==> config.mk <==
export PLATFORM = ihp-sg13g2
export DESIGN_NAME = select_dice_n
export DESIGN_NICKNAME = d
export VERILOG_FILES = /design/src/rtl/select_dice_n_pkg.sv /design/src/rtl/select_dice_n_button_repeat.sv /design/src/rtl/select_dice_n.sv
export SDC_FILE = /design/constraint.sdc
export NUM_CORES = 1
export LEC_CHECK = 0
export ABC_AREA = 1
export BUFFER_PORTS_ARGS = -buffer_cell sg13g2_buf_2
export CAP_MARGIN = 20
export CELL_PAD_IN_SITES_DETAIL_PLACEMENT = 1
export CELL_PAD_IN_SITES_GLOBAL_PLACEMENT = 1
export CORE_AREA = 20 20 83 86
export CTS_CLUSTER_SIZE = 7
export DETAILED_ROUTE_END_ITERATION = 10
export DIE_AREA = 0 0 103 106
export PLACE_DENSITY = 0.41
export SLEW_MARGIN = 15
export SYNTH_ARGS = -nofsm -noshare
export SYNTH_HDL_FRONTEND = slang
export SYNTH_SLANG_ARGS = --single-unit
==> constraint.sdc <==
create_clock -name Clk -period 1.1 [get_ports Clk]
set_input_delay 0.055 -clock Clk [delete_from_list [all_inputs] [get_ports Clk]]
set_output_delay 0.055 -clock Clk [all_outputs]
set_load 0.03 [all_outputs]
==> src/rtl/select_dice_n_pkg.sv <==
// Shared types and helpers for the up/down index selector.
// Repeat-FSM encoding plus constant-width helpers.
package select_dice_n_pkg;

  typedef enum logic [1:0] {
    RS_IDLE   = 2'd0,
    RS_HOLD   = 2'd1,
    RS_REPEAT = 2'd2
  } rep_state_t;

  function automatic int clog2(input int value);
    int r;
    r = 0;
    while ((1 << r) < value) r = r + 1;
    return r;
  endfunction

  function automatic int max2(input int a, input int b);
    return (a > b) ? a : b;
  endfunction

endpackage

==> src/rtl/select_dice_n_button_repeat.sv <==
// Press-edge detector with hold-to-auto-repeat for one button.
// step pulses on the press edge and on every repeat tick.
module button_repeat
  import select_dice_n_pkg::*;
#(
  parameter int HOLD_CYCLES   = 0,
  parameter int REPEAT_CYCLES = 1
) (
  input  logic Clk,
  input  logic Reset,
  input  logic level,
  output logic step
);

  localparam int CNT_W =
    clog2(max2(HOLD_CYCLES, REPEAT_CYCLES) + 1);
  localparam logic [CNT_W-1:0] HOLD_N = CNT_W'(HOLD_CYCLES);
  localparam logic [CNT_W-1:0] REP_N  = CNT_W'(REPEAT_CYCLES);

  rep_state_t       state, state_nxt;
  logic [CNT_W-1:0] cnt, cnt_nxt, cnt_inc;
  logic             prev, press, hold_done, rep_done;

  assign press     = level & ~prev;
  assign cnt_inc   = cnt + 1'b1;
  assign hold_done = (state == RS_HOLD) && (cnt_inc == HOLD_N);
  assign rep_done  = (state == RS_REPEAT) && (cnt_inc == REP_N);

  // prev resets high so a button held through reset gives no edge
  always_ff @(posedge Clk) begin
    if (Reset) begin
      state <= RS_IDLE;
      cnt   <= '0;
      prev  <= 1'b1;
    end else begin
      state <= state_nxt;
      cnt   <= cnt_nxt;
      prev  <= level;
    end
  end

  always_comb begin
    state_nxt = state;
    cnt_nxt   = cnt;
    if (!level) begin
      state_nxt = RS_IDLE;
      cnt_nxt   = '0;
    end else begin
      unique case (state)
        RS_IDLE: begin
          if (press && (HOLD_CYCLES != 0)) begin
            state_nxt = RS_HOLD;
            cnt_nxt   = '0;
          end
        end
        RS_HOLD: begin
          if (hold_done) begin
            state_nxt = RS_REPEAT;
            cnt_nxt   = '0;
          end else begin
            cnt_nxt = cnt_inc;
          end
        end
        RS_REPEAT: begin
          cnt_nxt = rep_done ? '0 : cnt_inc;
        end
        default: begin
          state_nxt = RS_IDLE;
          cnt_nxt   = '0;
        end
      endcase
    end
  end

  always_comb begin
    step = press | (level & (hold_done | rep_done));
  end

endmodule

==> src/rtl/select_dice_n.sv <==
// Parametrised up/down index selector with wrap/saturate,
// auto-repeat and lock; drives dice type and menu indices.
module select_dice_n
  import select_dice_n_pkg::*;
#(
  parameter int NUM_CHOICES   = 8,
  parameter int SEL_W         = 3,
  parameter int DEFAULT_SEL   = 0,
  parameter int WRAP          = 1,
  parameter int HOLD_CYCLES   = 0,
  parameter int REPEAT_CYCLES = 1
) (
  input  logic             Clk,
  input  logic             Reset,
  input  logic             increment,
  input  logic             decrement,
  input  logic             lock,
  output logic [SEL_W-1:0] sel,
  output logic             changed,
  output logic             at_min,
  output logic             at_max
);

  localparam logic [SEL_W-1:0] MAX_SEL = SEL_W'(NUM_CHOICES - 1);
  localparam logic [SEL_W-1:0] RST_SEL = SEL_W'(DEFAULT_SEL);

  logic             inc_step, dec_step;
  logic [SEL_W-1:0] sel_nxt;

  button_repeat #(
    .HOLD_CYCLES  (HOLD_CYCLES),
    .REPEAT_CYCLES(REPEAT_CYCLES)
  ) u_inc (
    .Clk  (Clk),
    .Reset(Reset),
    .level(increment),
    .step (inc_step)
  );

  button_repeat #(
    .HOLD_CYCLES  (HOLD_CYCLES),
    .REPEAT_CYCLES(REPEAT_CYCLES)
  ) u_dec (
    .Clk  (Clk),
    .Reset(Reset),
    .level(decrement),
    .step (dec_step)
  );

  // increment has priority; a concurrent decrement is dropped
  always_comb begin
    sel_nxt = sel;
    if (!lock) begin
      if (inc_step) begin
        if (sel == MAX_SEL) sel_nxt = (WRAP != 0) ? '0 : sel;
        else                sel_nxt = sel + 1'b1;
      end else if (dec_step) begin
        if (sel == '0) sel_nxt = (WRAP != 0) ? MAX_SEL : sel;
        else           sel_nxt = sel - 1'b1;
      end
    end
  end

  always_ff @(posedge Clk) begin
    if (Reset) begin
      sel     <= RST_SEL;
      changed <= 1'b0;
    end else begin
      sel     <= sel_nxt;
      changed <= (sel_nxt != sel);
    end
  end

  assign at_min = (sel == '0);
  assign at_max = (sel == MAX_SEL);

endmodule

==> results of run 1 <==
==> layer usage <==
metal	wire length, um	GRT usage (%)
Metal5	0	0
Metal4	0	0
Metal3	589	2.86
Metal2	543	3.82
==> path summary, 6_finish.rpt <==
check,from,endpoint,slack (ps)
setup / recovery,sel[0]$_SDFF_PP0_,sel[2]$_SDFF_PP0_,320
hold reg to reg,sel[0]$_SDFF_PP0_,sel[0]$_SDFF_PP0_,370
hold / removal,Reset,sel[0]$_SDFF_PP0_,40
setup reg to reg,sel[0]$_SDFF_PP0_,sel[2]$_SDFF_PP0_,320
==> worst max-delay path, cell delays in order, from the launching register on <==
cell and delay, ps:
dfrbpq_1 240, nand2_2 70, inv_1 60, nand2_1 50
nand2_1 60, nand2_2 60, nand2_1 40, nor2b_2 90
==> synth_stat cells (2+ instances only) <==
library cell	instances
dfrbpq_1	6
inv_1	5
nand2_1	6
nand2_2	3
nand2b_1	2
nor2_1	7
nor2_2	2
xnor2_1	2
==> power groups by stage <==
stage / combinational, mW / sequential, mW / clock [mW]
after floorplan: 0.0351 / 0.318 / 0
after global placement: 0.0637 / 0.312 / 0
after detailed placement: 0.0636 / 0.312 / 0
after CTS: 0.0640 / 0.309 / 0.109
after global routing: 0.0698 / 0.309 / 0.123
final: 0.0622 / 0.309 / 0.104
==> per-stage QoR <==
step / util, % / area, um^2 / total power [mW] / setup slack, ps
finish: 19.7 / 742 / 0.475 / 324
global placement: 18.9 / 715 / 0.376 / 343
detailed placement: 18.9 / 715 / 0.376 / 330
floorplan: - / 624 / 0.353 / 305
CTS: 19.7 / 742 / 0.482 / 309
global route: 19.7 / 742 / 0.502 / 250
==> placed cells by master, fill, tap and decap left out <==
cell type,instances
a21oi_2,1
inv_4,1
o21ai_1,1
nand3_1,1
nor2_2,2
xnor2_1,2
nor2_1,7
dfrbpq_1,6
buf_2,13
nor2b_2,1
inv_2,1
nand2_1,6
tiehi,6
nand2_2,3
inv_1,5
nand2b_1,2
==> registers in the layout, summed over array words and instances, names as in the netlist <==
register,count
u_dec.prev,1
u_inc.prev,1
changed,1
sel,3
==> kinds of logic (layout without fill, tap and decap cells) <==
kind of cell           after synthesis  count (layout)  share of synthesized area (%)
AO/OA/AOI/OAI                        2               2                           4.01
other                                1               6                           1.23
XOR/XNOR                             2               2                           4.94
AND/OR/NAND/NOR                     22              22                           32.1
buffers and inverters                7              20                           7.72
flip-flops                           6               6                           50.0
==> area by class of cell <==
class | instances | area (um^2) | area share [%]
flip-flops and latches | 6 | 294 | 39.6
inverters | 7 | 45.4 | 6.11
clock buffers | 3 | 27.2 | 3.67
tie cells | 6 | 43.5 | 5.87
repair buffers | 10 | 90.7 | 12.2
multi-input cells | 26 | 241 | 32.5
==> impl_metrics.ini, run 1 <==
[sta]
fin_crit_ps = 776
fin_tns_setup_ps = 0
period_share_pct = 70.6
worst_slew_pin_slew_ps = 133
finalSetupViolCount = 0
slew_headroom_pct = 94.7
rsz0062_at_grt = false
fmax_ghz = 1.29
final-hold-violation-count = 0
skew_ps = 2.04
final_max_slew_viol_count = 0
holdWs_ps = 39.6
drv_fanout = 0

[power_and_ir_drop]
p_seq_share_pct = 65.1
p_int_mw = 0.381
clockPowerShare_pct = 21.9
powerDensity_nw_per_um2 = 640
power.static_leakage_nw = 186
peakVddDrop_v = 0.00289
switchingPower_mw = 0.0937
combPwrFrac_pct = 13.1
switching_share_pct = 19.7

[grt]
antenna_found_initial = 0
grt_max_degree = 6
grt_usage_pct = 1.64
grt_remaining_overflow = 0
grt_pass1_vias = 331
grt_pass1_wl_um = 1850

[clock_network]
root_buffer = buf_2
numCtsBuffers = 3
htreeDepth = 1
path_clk_slew_ps = 40
cts.sinks = 6
cts_setup_buffers = 0
ctsHoldBuffers = 0
cts_resized = 0
clock_path_buffers = 2
cts_tree = done
clkLatencyLatePin_ps = 140

[min_path]
hold_path.class = in2reg
min_delay_path_depth = 2

[flow_run]
max_cap_violations = 0

[synth]
netlist_area_um2 = 588
synth.largest_area_cell = dfrbpq_1
yosysSeqAreaShare_pct = 50.0
synth-warning-count = 1
synth_area_per_cell_um2 = 14.7
netlist-cell-type-count = 15
syn-instance-count = 40
synth_area_leaders = dfrbpq_1 (50%), nor2_1 (8.6%), nand2_1 (7.4%)
synthFlopType = dfrbpq_1
netlist.area_leader.share_pct = 50.0
ys_ff_latch = 6

[route]
via_per_inst = 4.47
ant_nets = 0
routedWlPerCell_um = 19.5
drc = 0
drt_iter0_drc = 1
wl_um = 1130
num_vias = 259
dr.pass1.iters = 2

[die]
coreArea_um2 = 3770
ios = 11
n_tap_cell = 0
start_util_pct = 15.6
die_x_um = 103
dieArea_um2 = 10900
fp-row-count = 16
die_h_um = 106

[placed_design]
dp_hpwl_um = 963
port_buffers = 10
place_congestion = 0.494
post-place-cells = 55

[critical_path]
crit_arrival_ps = 800
end_kind = flop
criticalPathCategory = reg2reg
required_ps = 1130
r2r_cells = 7
worstSetupStartpointType = flop
crit_fanout = 4

[layout]
diodes = 0
syn_to_final_growth_pct = 26.2
fin_nets = 65
drive_above_1_share_pct = 37.9
fillers = 300
finalNonFillerCells = 58

[outcome]
status = completed
Note: power is estimated with default switching activity, not from simulation.
==> run 2, diff against run 1 <==
==> constraint.sdc (replaced) <==
create_clock -name Clk -period 0.8 [get_ports Clk]
set_input_delay 0.04 -clock Clk [delete_from_list [all_inputs] [get_ports Clk]]
set_output_delay 0.04 -clock Clk [all_outputs]
set_load 0.03 [all_outputs]
==> impl_metrics.ini, run 2 (synthesized netlist as in run 1, its figures left out) <==
[outcome]
status = completed

[critical_path]
cpMostUsedCell = nand2_2
cp-startpoint = u_inc.prev$_SDFF_PP1_
rr_endpoint = sel[2]$_SDFF_PP0_
slowest_delay_ps = 200
end_kind = flop
crit_family = simple AND/OR/NAND/NOR gates
crit_chain = inv_4 > nand2_2 > a21oi_2 > nand2_2 > nand2_1 > nor2b_2
worstSetupStartpointType = flop
rrSetupSlack_ps = 70
r2r_cells = 6
required_ps = 830
crit_fanout = 5
crit_arrival_ps = 760
critPathSlowestCell = dfrbpq_2
timing.rr.start = u_inc.prev$_SDFF_PP1_
criticalPathCategory = reg2reg
critical_path_buf_inv_count = 1
crit_cells = 6
endpoint = sel[2]$_SDFF_PP0_

[clock_network]
cts_setup_buffers = 0
htreeDepth = 1
root_buffer = buf_2
clock_path_buffers = 2
clkLatencyLatePin_ps = 140
ctsHoldBuffers = 0
cts.sinks = 6
numCtsBuffers = 3
cts_resized = 0
path_clk_slew_ps = 40
cts_tree = done

[route]
ant_nets = 0
dr.pass1.iters = 4
drt_iter0_drc = 4
drc = 0
via_per_inst = 4.71
routedWlPerCell_um = 19.8
num_vias = 278
wl_um = 1170

[sta]
period_share_pct = 91.8
skew_ps = 1.74
fin_tns_setup_ps = 0
final-hold-violation-count = 0
worst_slew_pin_slew_ps = 138
holdWs_ps = 20.9
setup_ws_ps = 65.5
slew_headroom_pct = 94.5
final_max_slew_viol_count = 0
finalSetupViolCount = 0
rsz0062_at_grt = false
drv_fanout = 0
fin_crit_ps = 735
fmax_ghz = 1.36

[layout]
fin_nets = 66
mostFrequentLayoutCells = buf_2 (13), nor2_1 (7), nand2_1 (6), tiehi (6), inv_1 (5)
multi_input_area_um2 = 241
drive_above_1_share_pct = 42.4
syn_to_final_growth_pct = 28.4
seq_area_um2 = 299
largest_reg_flops = 3
diodes = 0
finalNonFillerCells = 59
regMostFlops = sel
fillers = 303
final_common_cell = buf_2

[grt]
antenna_found_initial = 0
grt_remaining_overflow = 0
grt_max_degree = 6
grt_pass1_wl_um = 1960
grt_usage_pct = 1.69
grt_pass1_vias = 326

[die]
fp-row-count = 16
n_tap_cell = 0
coreArea_um2 = 3770
dieArea_um2 = 10900
start_util_pct = 15.6
ios = 11
die_x_um = 103
die_h_um = 106

[placed_design]
port_buffers = 10
post-place-cells = 56
post-place-ws_ps = 55.9
dp_hpwl_um = 975
place_congestion = 0.491

[min_path]
hold_path.class = in2reg

[flow_run]
max_cap_violations = 0

[power_and_ir_drop]
peakVddDrop_v = 0.00426
powerDensity_nw_per_um2 = 872
power.static_leakage_nw = 184
==> run 2: layout make-up <==
class / instances / area share, %
inverter: 7 / 6.01
timing repair buffer: 11 / 13.0
multi-input combinational: 26 / 32.0
sequential: 6 / 39.7
tie: 6 / 5.77
clock buffer: 3 / 3.61
==> run 2: worst min-delay path by stage <==
stage | from | to | slack, ps | cells past startpoint
2_1_floorplan | Reset | changed$_SDFF_PP0_ | 100 | 1
3_3_place_gp | Reset | sel[0]$_SDFF_PP0_ | 180 | 2
3_5_place_dp | Reset | sel[0]$_SDFF_PP0_ | 170 | 2
4_1_cts | Reset | sel[0]$_SDFF_PP0_ | 10 | 2
5_1_grt | Reset | sel[0]$_SDFF_PP0_ | 10 | 2
6_report | Reset | sel[0]$_SDFF_PP0_ | 20 | 2
==> run 2: layer usage <==
| layer | track usage [%] | part of all wire [%] | vias up | wire (um) |
|---|---|---|---|---|
| Metal2 | 3.91 | 46 | 121 | 540 |
| Metal1 | - | - | 153 | - |
| Metal4 | 0 | 1.5 | 0 | 18 |
| Metal3 | 2.96 | 52 | 4 | 612 |
| Metal5 | 0 | 0 | - | 0 |
==> run 2: through the flow <==
step           power (mW)  utilization (%)  cell area, um^2
2_1_floorplan       0.486                -              624
3_3_place_gp        0.519             19.1              722
3_5_place_dp        0.519             19.1              722
4_1_cts             0.669             19.9              749
5_1_grt             0.693             20.0              755
6_report            0.658             20.0              755
==> run 2: where the power goes <==
group	internal [mW]	switching (mW)
Clock	0.0737	0.0692
Combinational	0.0355	0.0533
Sequential	0.419	0.00792
==> run 3, diff against run 2 <==
--- a/config.mk
+++ b/config.mk
@@ -11,6 +11,7 @@
 export CELL_PAD_IN_SITES_DETAIL_PLACEMENT = 1
 export CELL_PAD_IN_SITES_GLOBAL_PLACEMENT = 1
 export CORE_AREA = 20 20 83 86
+export CTS_BUF_LIST = sg13g2_buf_4 sg13g2_buf_8
 export CTS_CLUSTER_SIZE = 7
 export DETAILED_ROUTE_END_ITERATION = 10
 export DIE_AREA = 0 0 103 106
==> impl_metrics.ini, run 3 (synthesized netlist as in run 1, its figures left out) <==
[outcome]
status = completed

[clock_network]
htreeDepth = 1
clkLatencyLatePin_ps = 160
cts_tree = done
cts.sinks = 6
root_buffer = buf_4
numCtsBuffers = 3
clock_path_buffers = 2
path_clk_slew_ps = 30
ctsHoldBuffers = 0
cts_resized = 0
cts_setup_buffers = 0

[layout]
post-route-util_pct = 20.3
fin_area_um2 = 767
fin_nets = 66
final_common_cell = buf_2
largest_reg_flops = 3
diodes = 0
drive_above_1_share_pct = 39.0
syn_to_final_growth_pct = 30.6
finalNonFillerCells = 59
mostFrequentLayoutCells = buf_2 (10), nor2_1 (7), nand2_1 (6), tiehi (6)
regMostFlops = sel

[power_and_ir_drop]
power.static_leakage_nw = 185
peakVddDrop_v = 0.00386
powerDensity_nw_per_um2 = 948
p_total_mw = 0.728

[placed_design]
port_buffers = 10
dp_hpwl_um = 975
post-place-cells = 56
dpl-instance-area_um2 = 722
post-place-ws_ps = 55.9
place_congestion = 0.491

[sta]
worst_slew_pin_slew_ps = 139
setup_ws_ps = 61.6
final-hold-violation-count = 0
final_max_slew_viol_count = 0
drv_fanout = 0
fmax_ghz = 1.35
period_share_pct = 92.3
finalSetupViolCount = 0
skew_ps = 2.21
rsz0062_at_grt = true
slew_headroom_pct = 94.4
holdWs_ps = 6.72
fin_crit_ps = 738
fin_tns_setup_ps = 0

[critical_path]
slowest_delay_ps = 200
criticalPathCategory = reg2reg
required_ps = 840
crit_arrival_ps = 780
rr_endpoint = sel[2]$_SDFF_PP0_
critPathSlowestCell = dfrbpq_1
cpMostUsedCell = nand2_2
end_kind = flop
worstSetupStartpointType = flop
crit_fanout = 5
rrSetupSlack_ps = 60
crit_chain = inv_4 > nand2_2 > a21oi_2 > nand2_2 > nand2_1 > nor2b_2
r2r_cells = 6
timing.rr.start = u_inc.prev$_SDFF_PP1_

[grt]
grt_usage_pct = 1.72
busiest_layer = Metal2
grt_remaining_overflow = 0
grt_pass1_vias = 326
grtUsagemetal4_pct = 0
antenna_found_initial = 0
gr-usage-metal3_pct = 2.96
gr-usage-metal2_pct = 4.09
grt_max_degree = 6
grt_pass1_wl_um = 1950

[die]
die_h_um = 106
dieArea_um2 = 10900
die_x_um = 103
n_tap_cell = 0
ios = 11
coreArea_um2 = 3770
start_util_pct = 15.6
fp-row-count = 16

[min_path]
hold_path.class = in2reg
hold_path_end = sel[0]$_SDFF_PP0_
hp-start = Reset
min_delay_path_depth = 2

[flow_run]
max_cap_violations = 0

[route]
dr.pass1.iters = 2
ant_nets = 0
via_per_inst = 4.80
drc = 0
wl_um = 1180
drt_iter0_drc = 6
num_vias = 283
routedWlPerCell_um = 20.0
run 3: changes by cell type in the layout (fill, tap and decap cells not counted):
| cell | before | now |
|---|---|---|
| dfrbpq_2 | 3 | 1 |
| buf_2 | 13 | 10 |
| dfrbpq_1 | 3 | 5 |
| buf_4 | 0 | 3 |
run 3: power breakdown:
part,switching (mW),internal [mW],total [mW]
clock network,0.0766,0.137,0.213
registers,0.00819,0.418,0.426
logic,0.0532,0.0355,0.0887
total,0.138,0.590,0.728
run 3: worst max-delay path, delay by kind of cell (launching register included):
| kind | cells | cell delay [ps] |
|---|---|---|
| simple gates | 4 | 260 |
| buf+inv | 1 | 30 |
| flops | 1 | 200 |
| compound gates | 1 | 140 |
run 3: area by class of cell:
class | instances | area [um^2]
Timing Repair Buffer | 11 | 98.0
Fill cell | 295 | 3010
Sequential cell | 6 | 296
Multi-Input combinational cell | 26 | 241
Inverter | 7 | 45.4
Clock buffer | 3 | 43.5
Tie cell | 6 | 43.5
run 3: worst max path at each step:
stage,end,startpoint,slack (ps),cells past startpoint
after floorplan,sel[2]$_SDFF_PP0_,sel[0]$_SDFF_PP0_,5,7
after global placement,sel[2]$_SDFF_PP0_,sel[1]$_SDFF_PP0_,50,7
after detailed placement,sel[2]$_SDFF_PP0_,u_inc.prev$_SDFF_PP1_,60,6
after CTS,sel[2]$_SDFF_PP0_,sel[1]$_SDFF_PP0_,40,6
after global routing,sel[1]$_SDFF_PP0_,u_inc.prev$_SDFF_PP1_,-10,6
final,sel[2]$_SDFF_PP0_,u_inc.prev$_SDFF_PP1_,60,6
run 3: routing by layer:
layer	share of wire, %	wire [um]
Metal2	49	572
Metal3	51	601
Metal4	0.42	5
Metal5	0	0
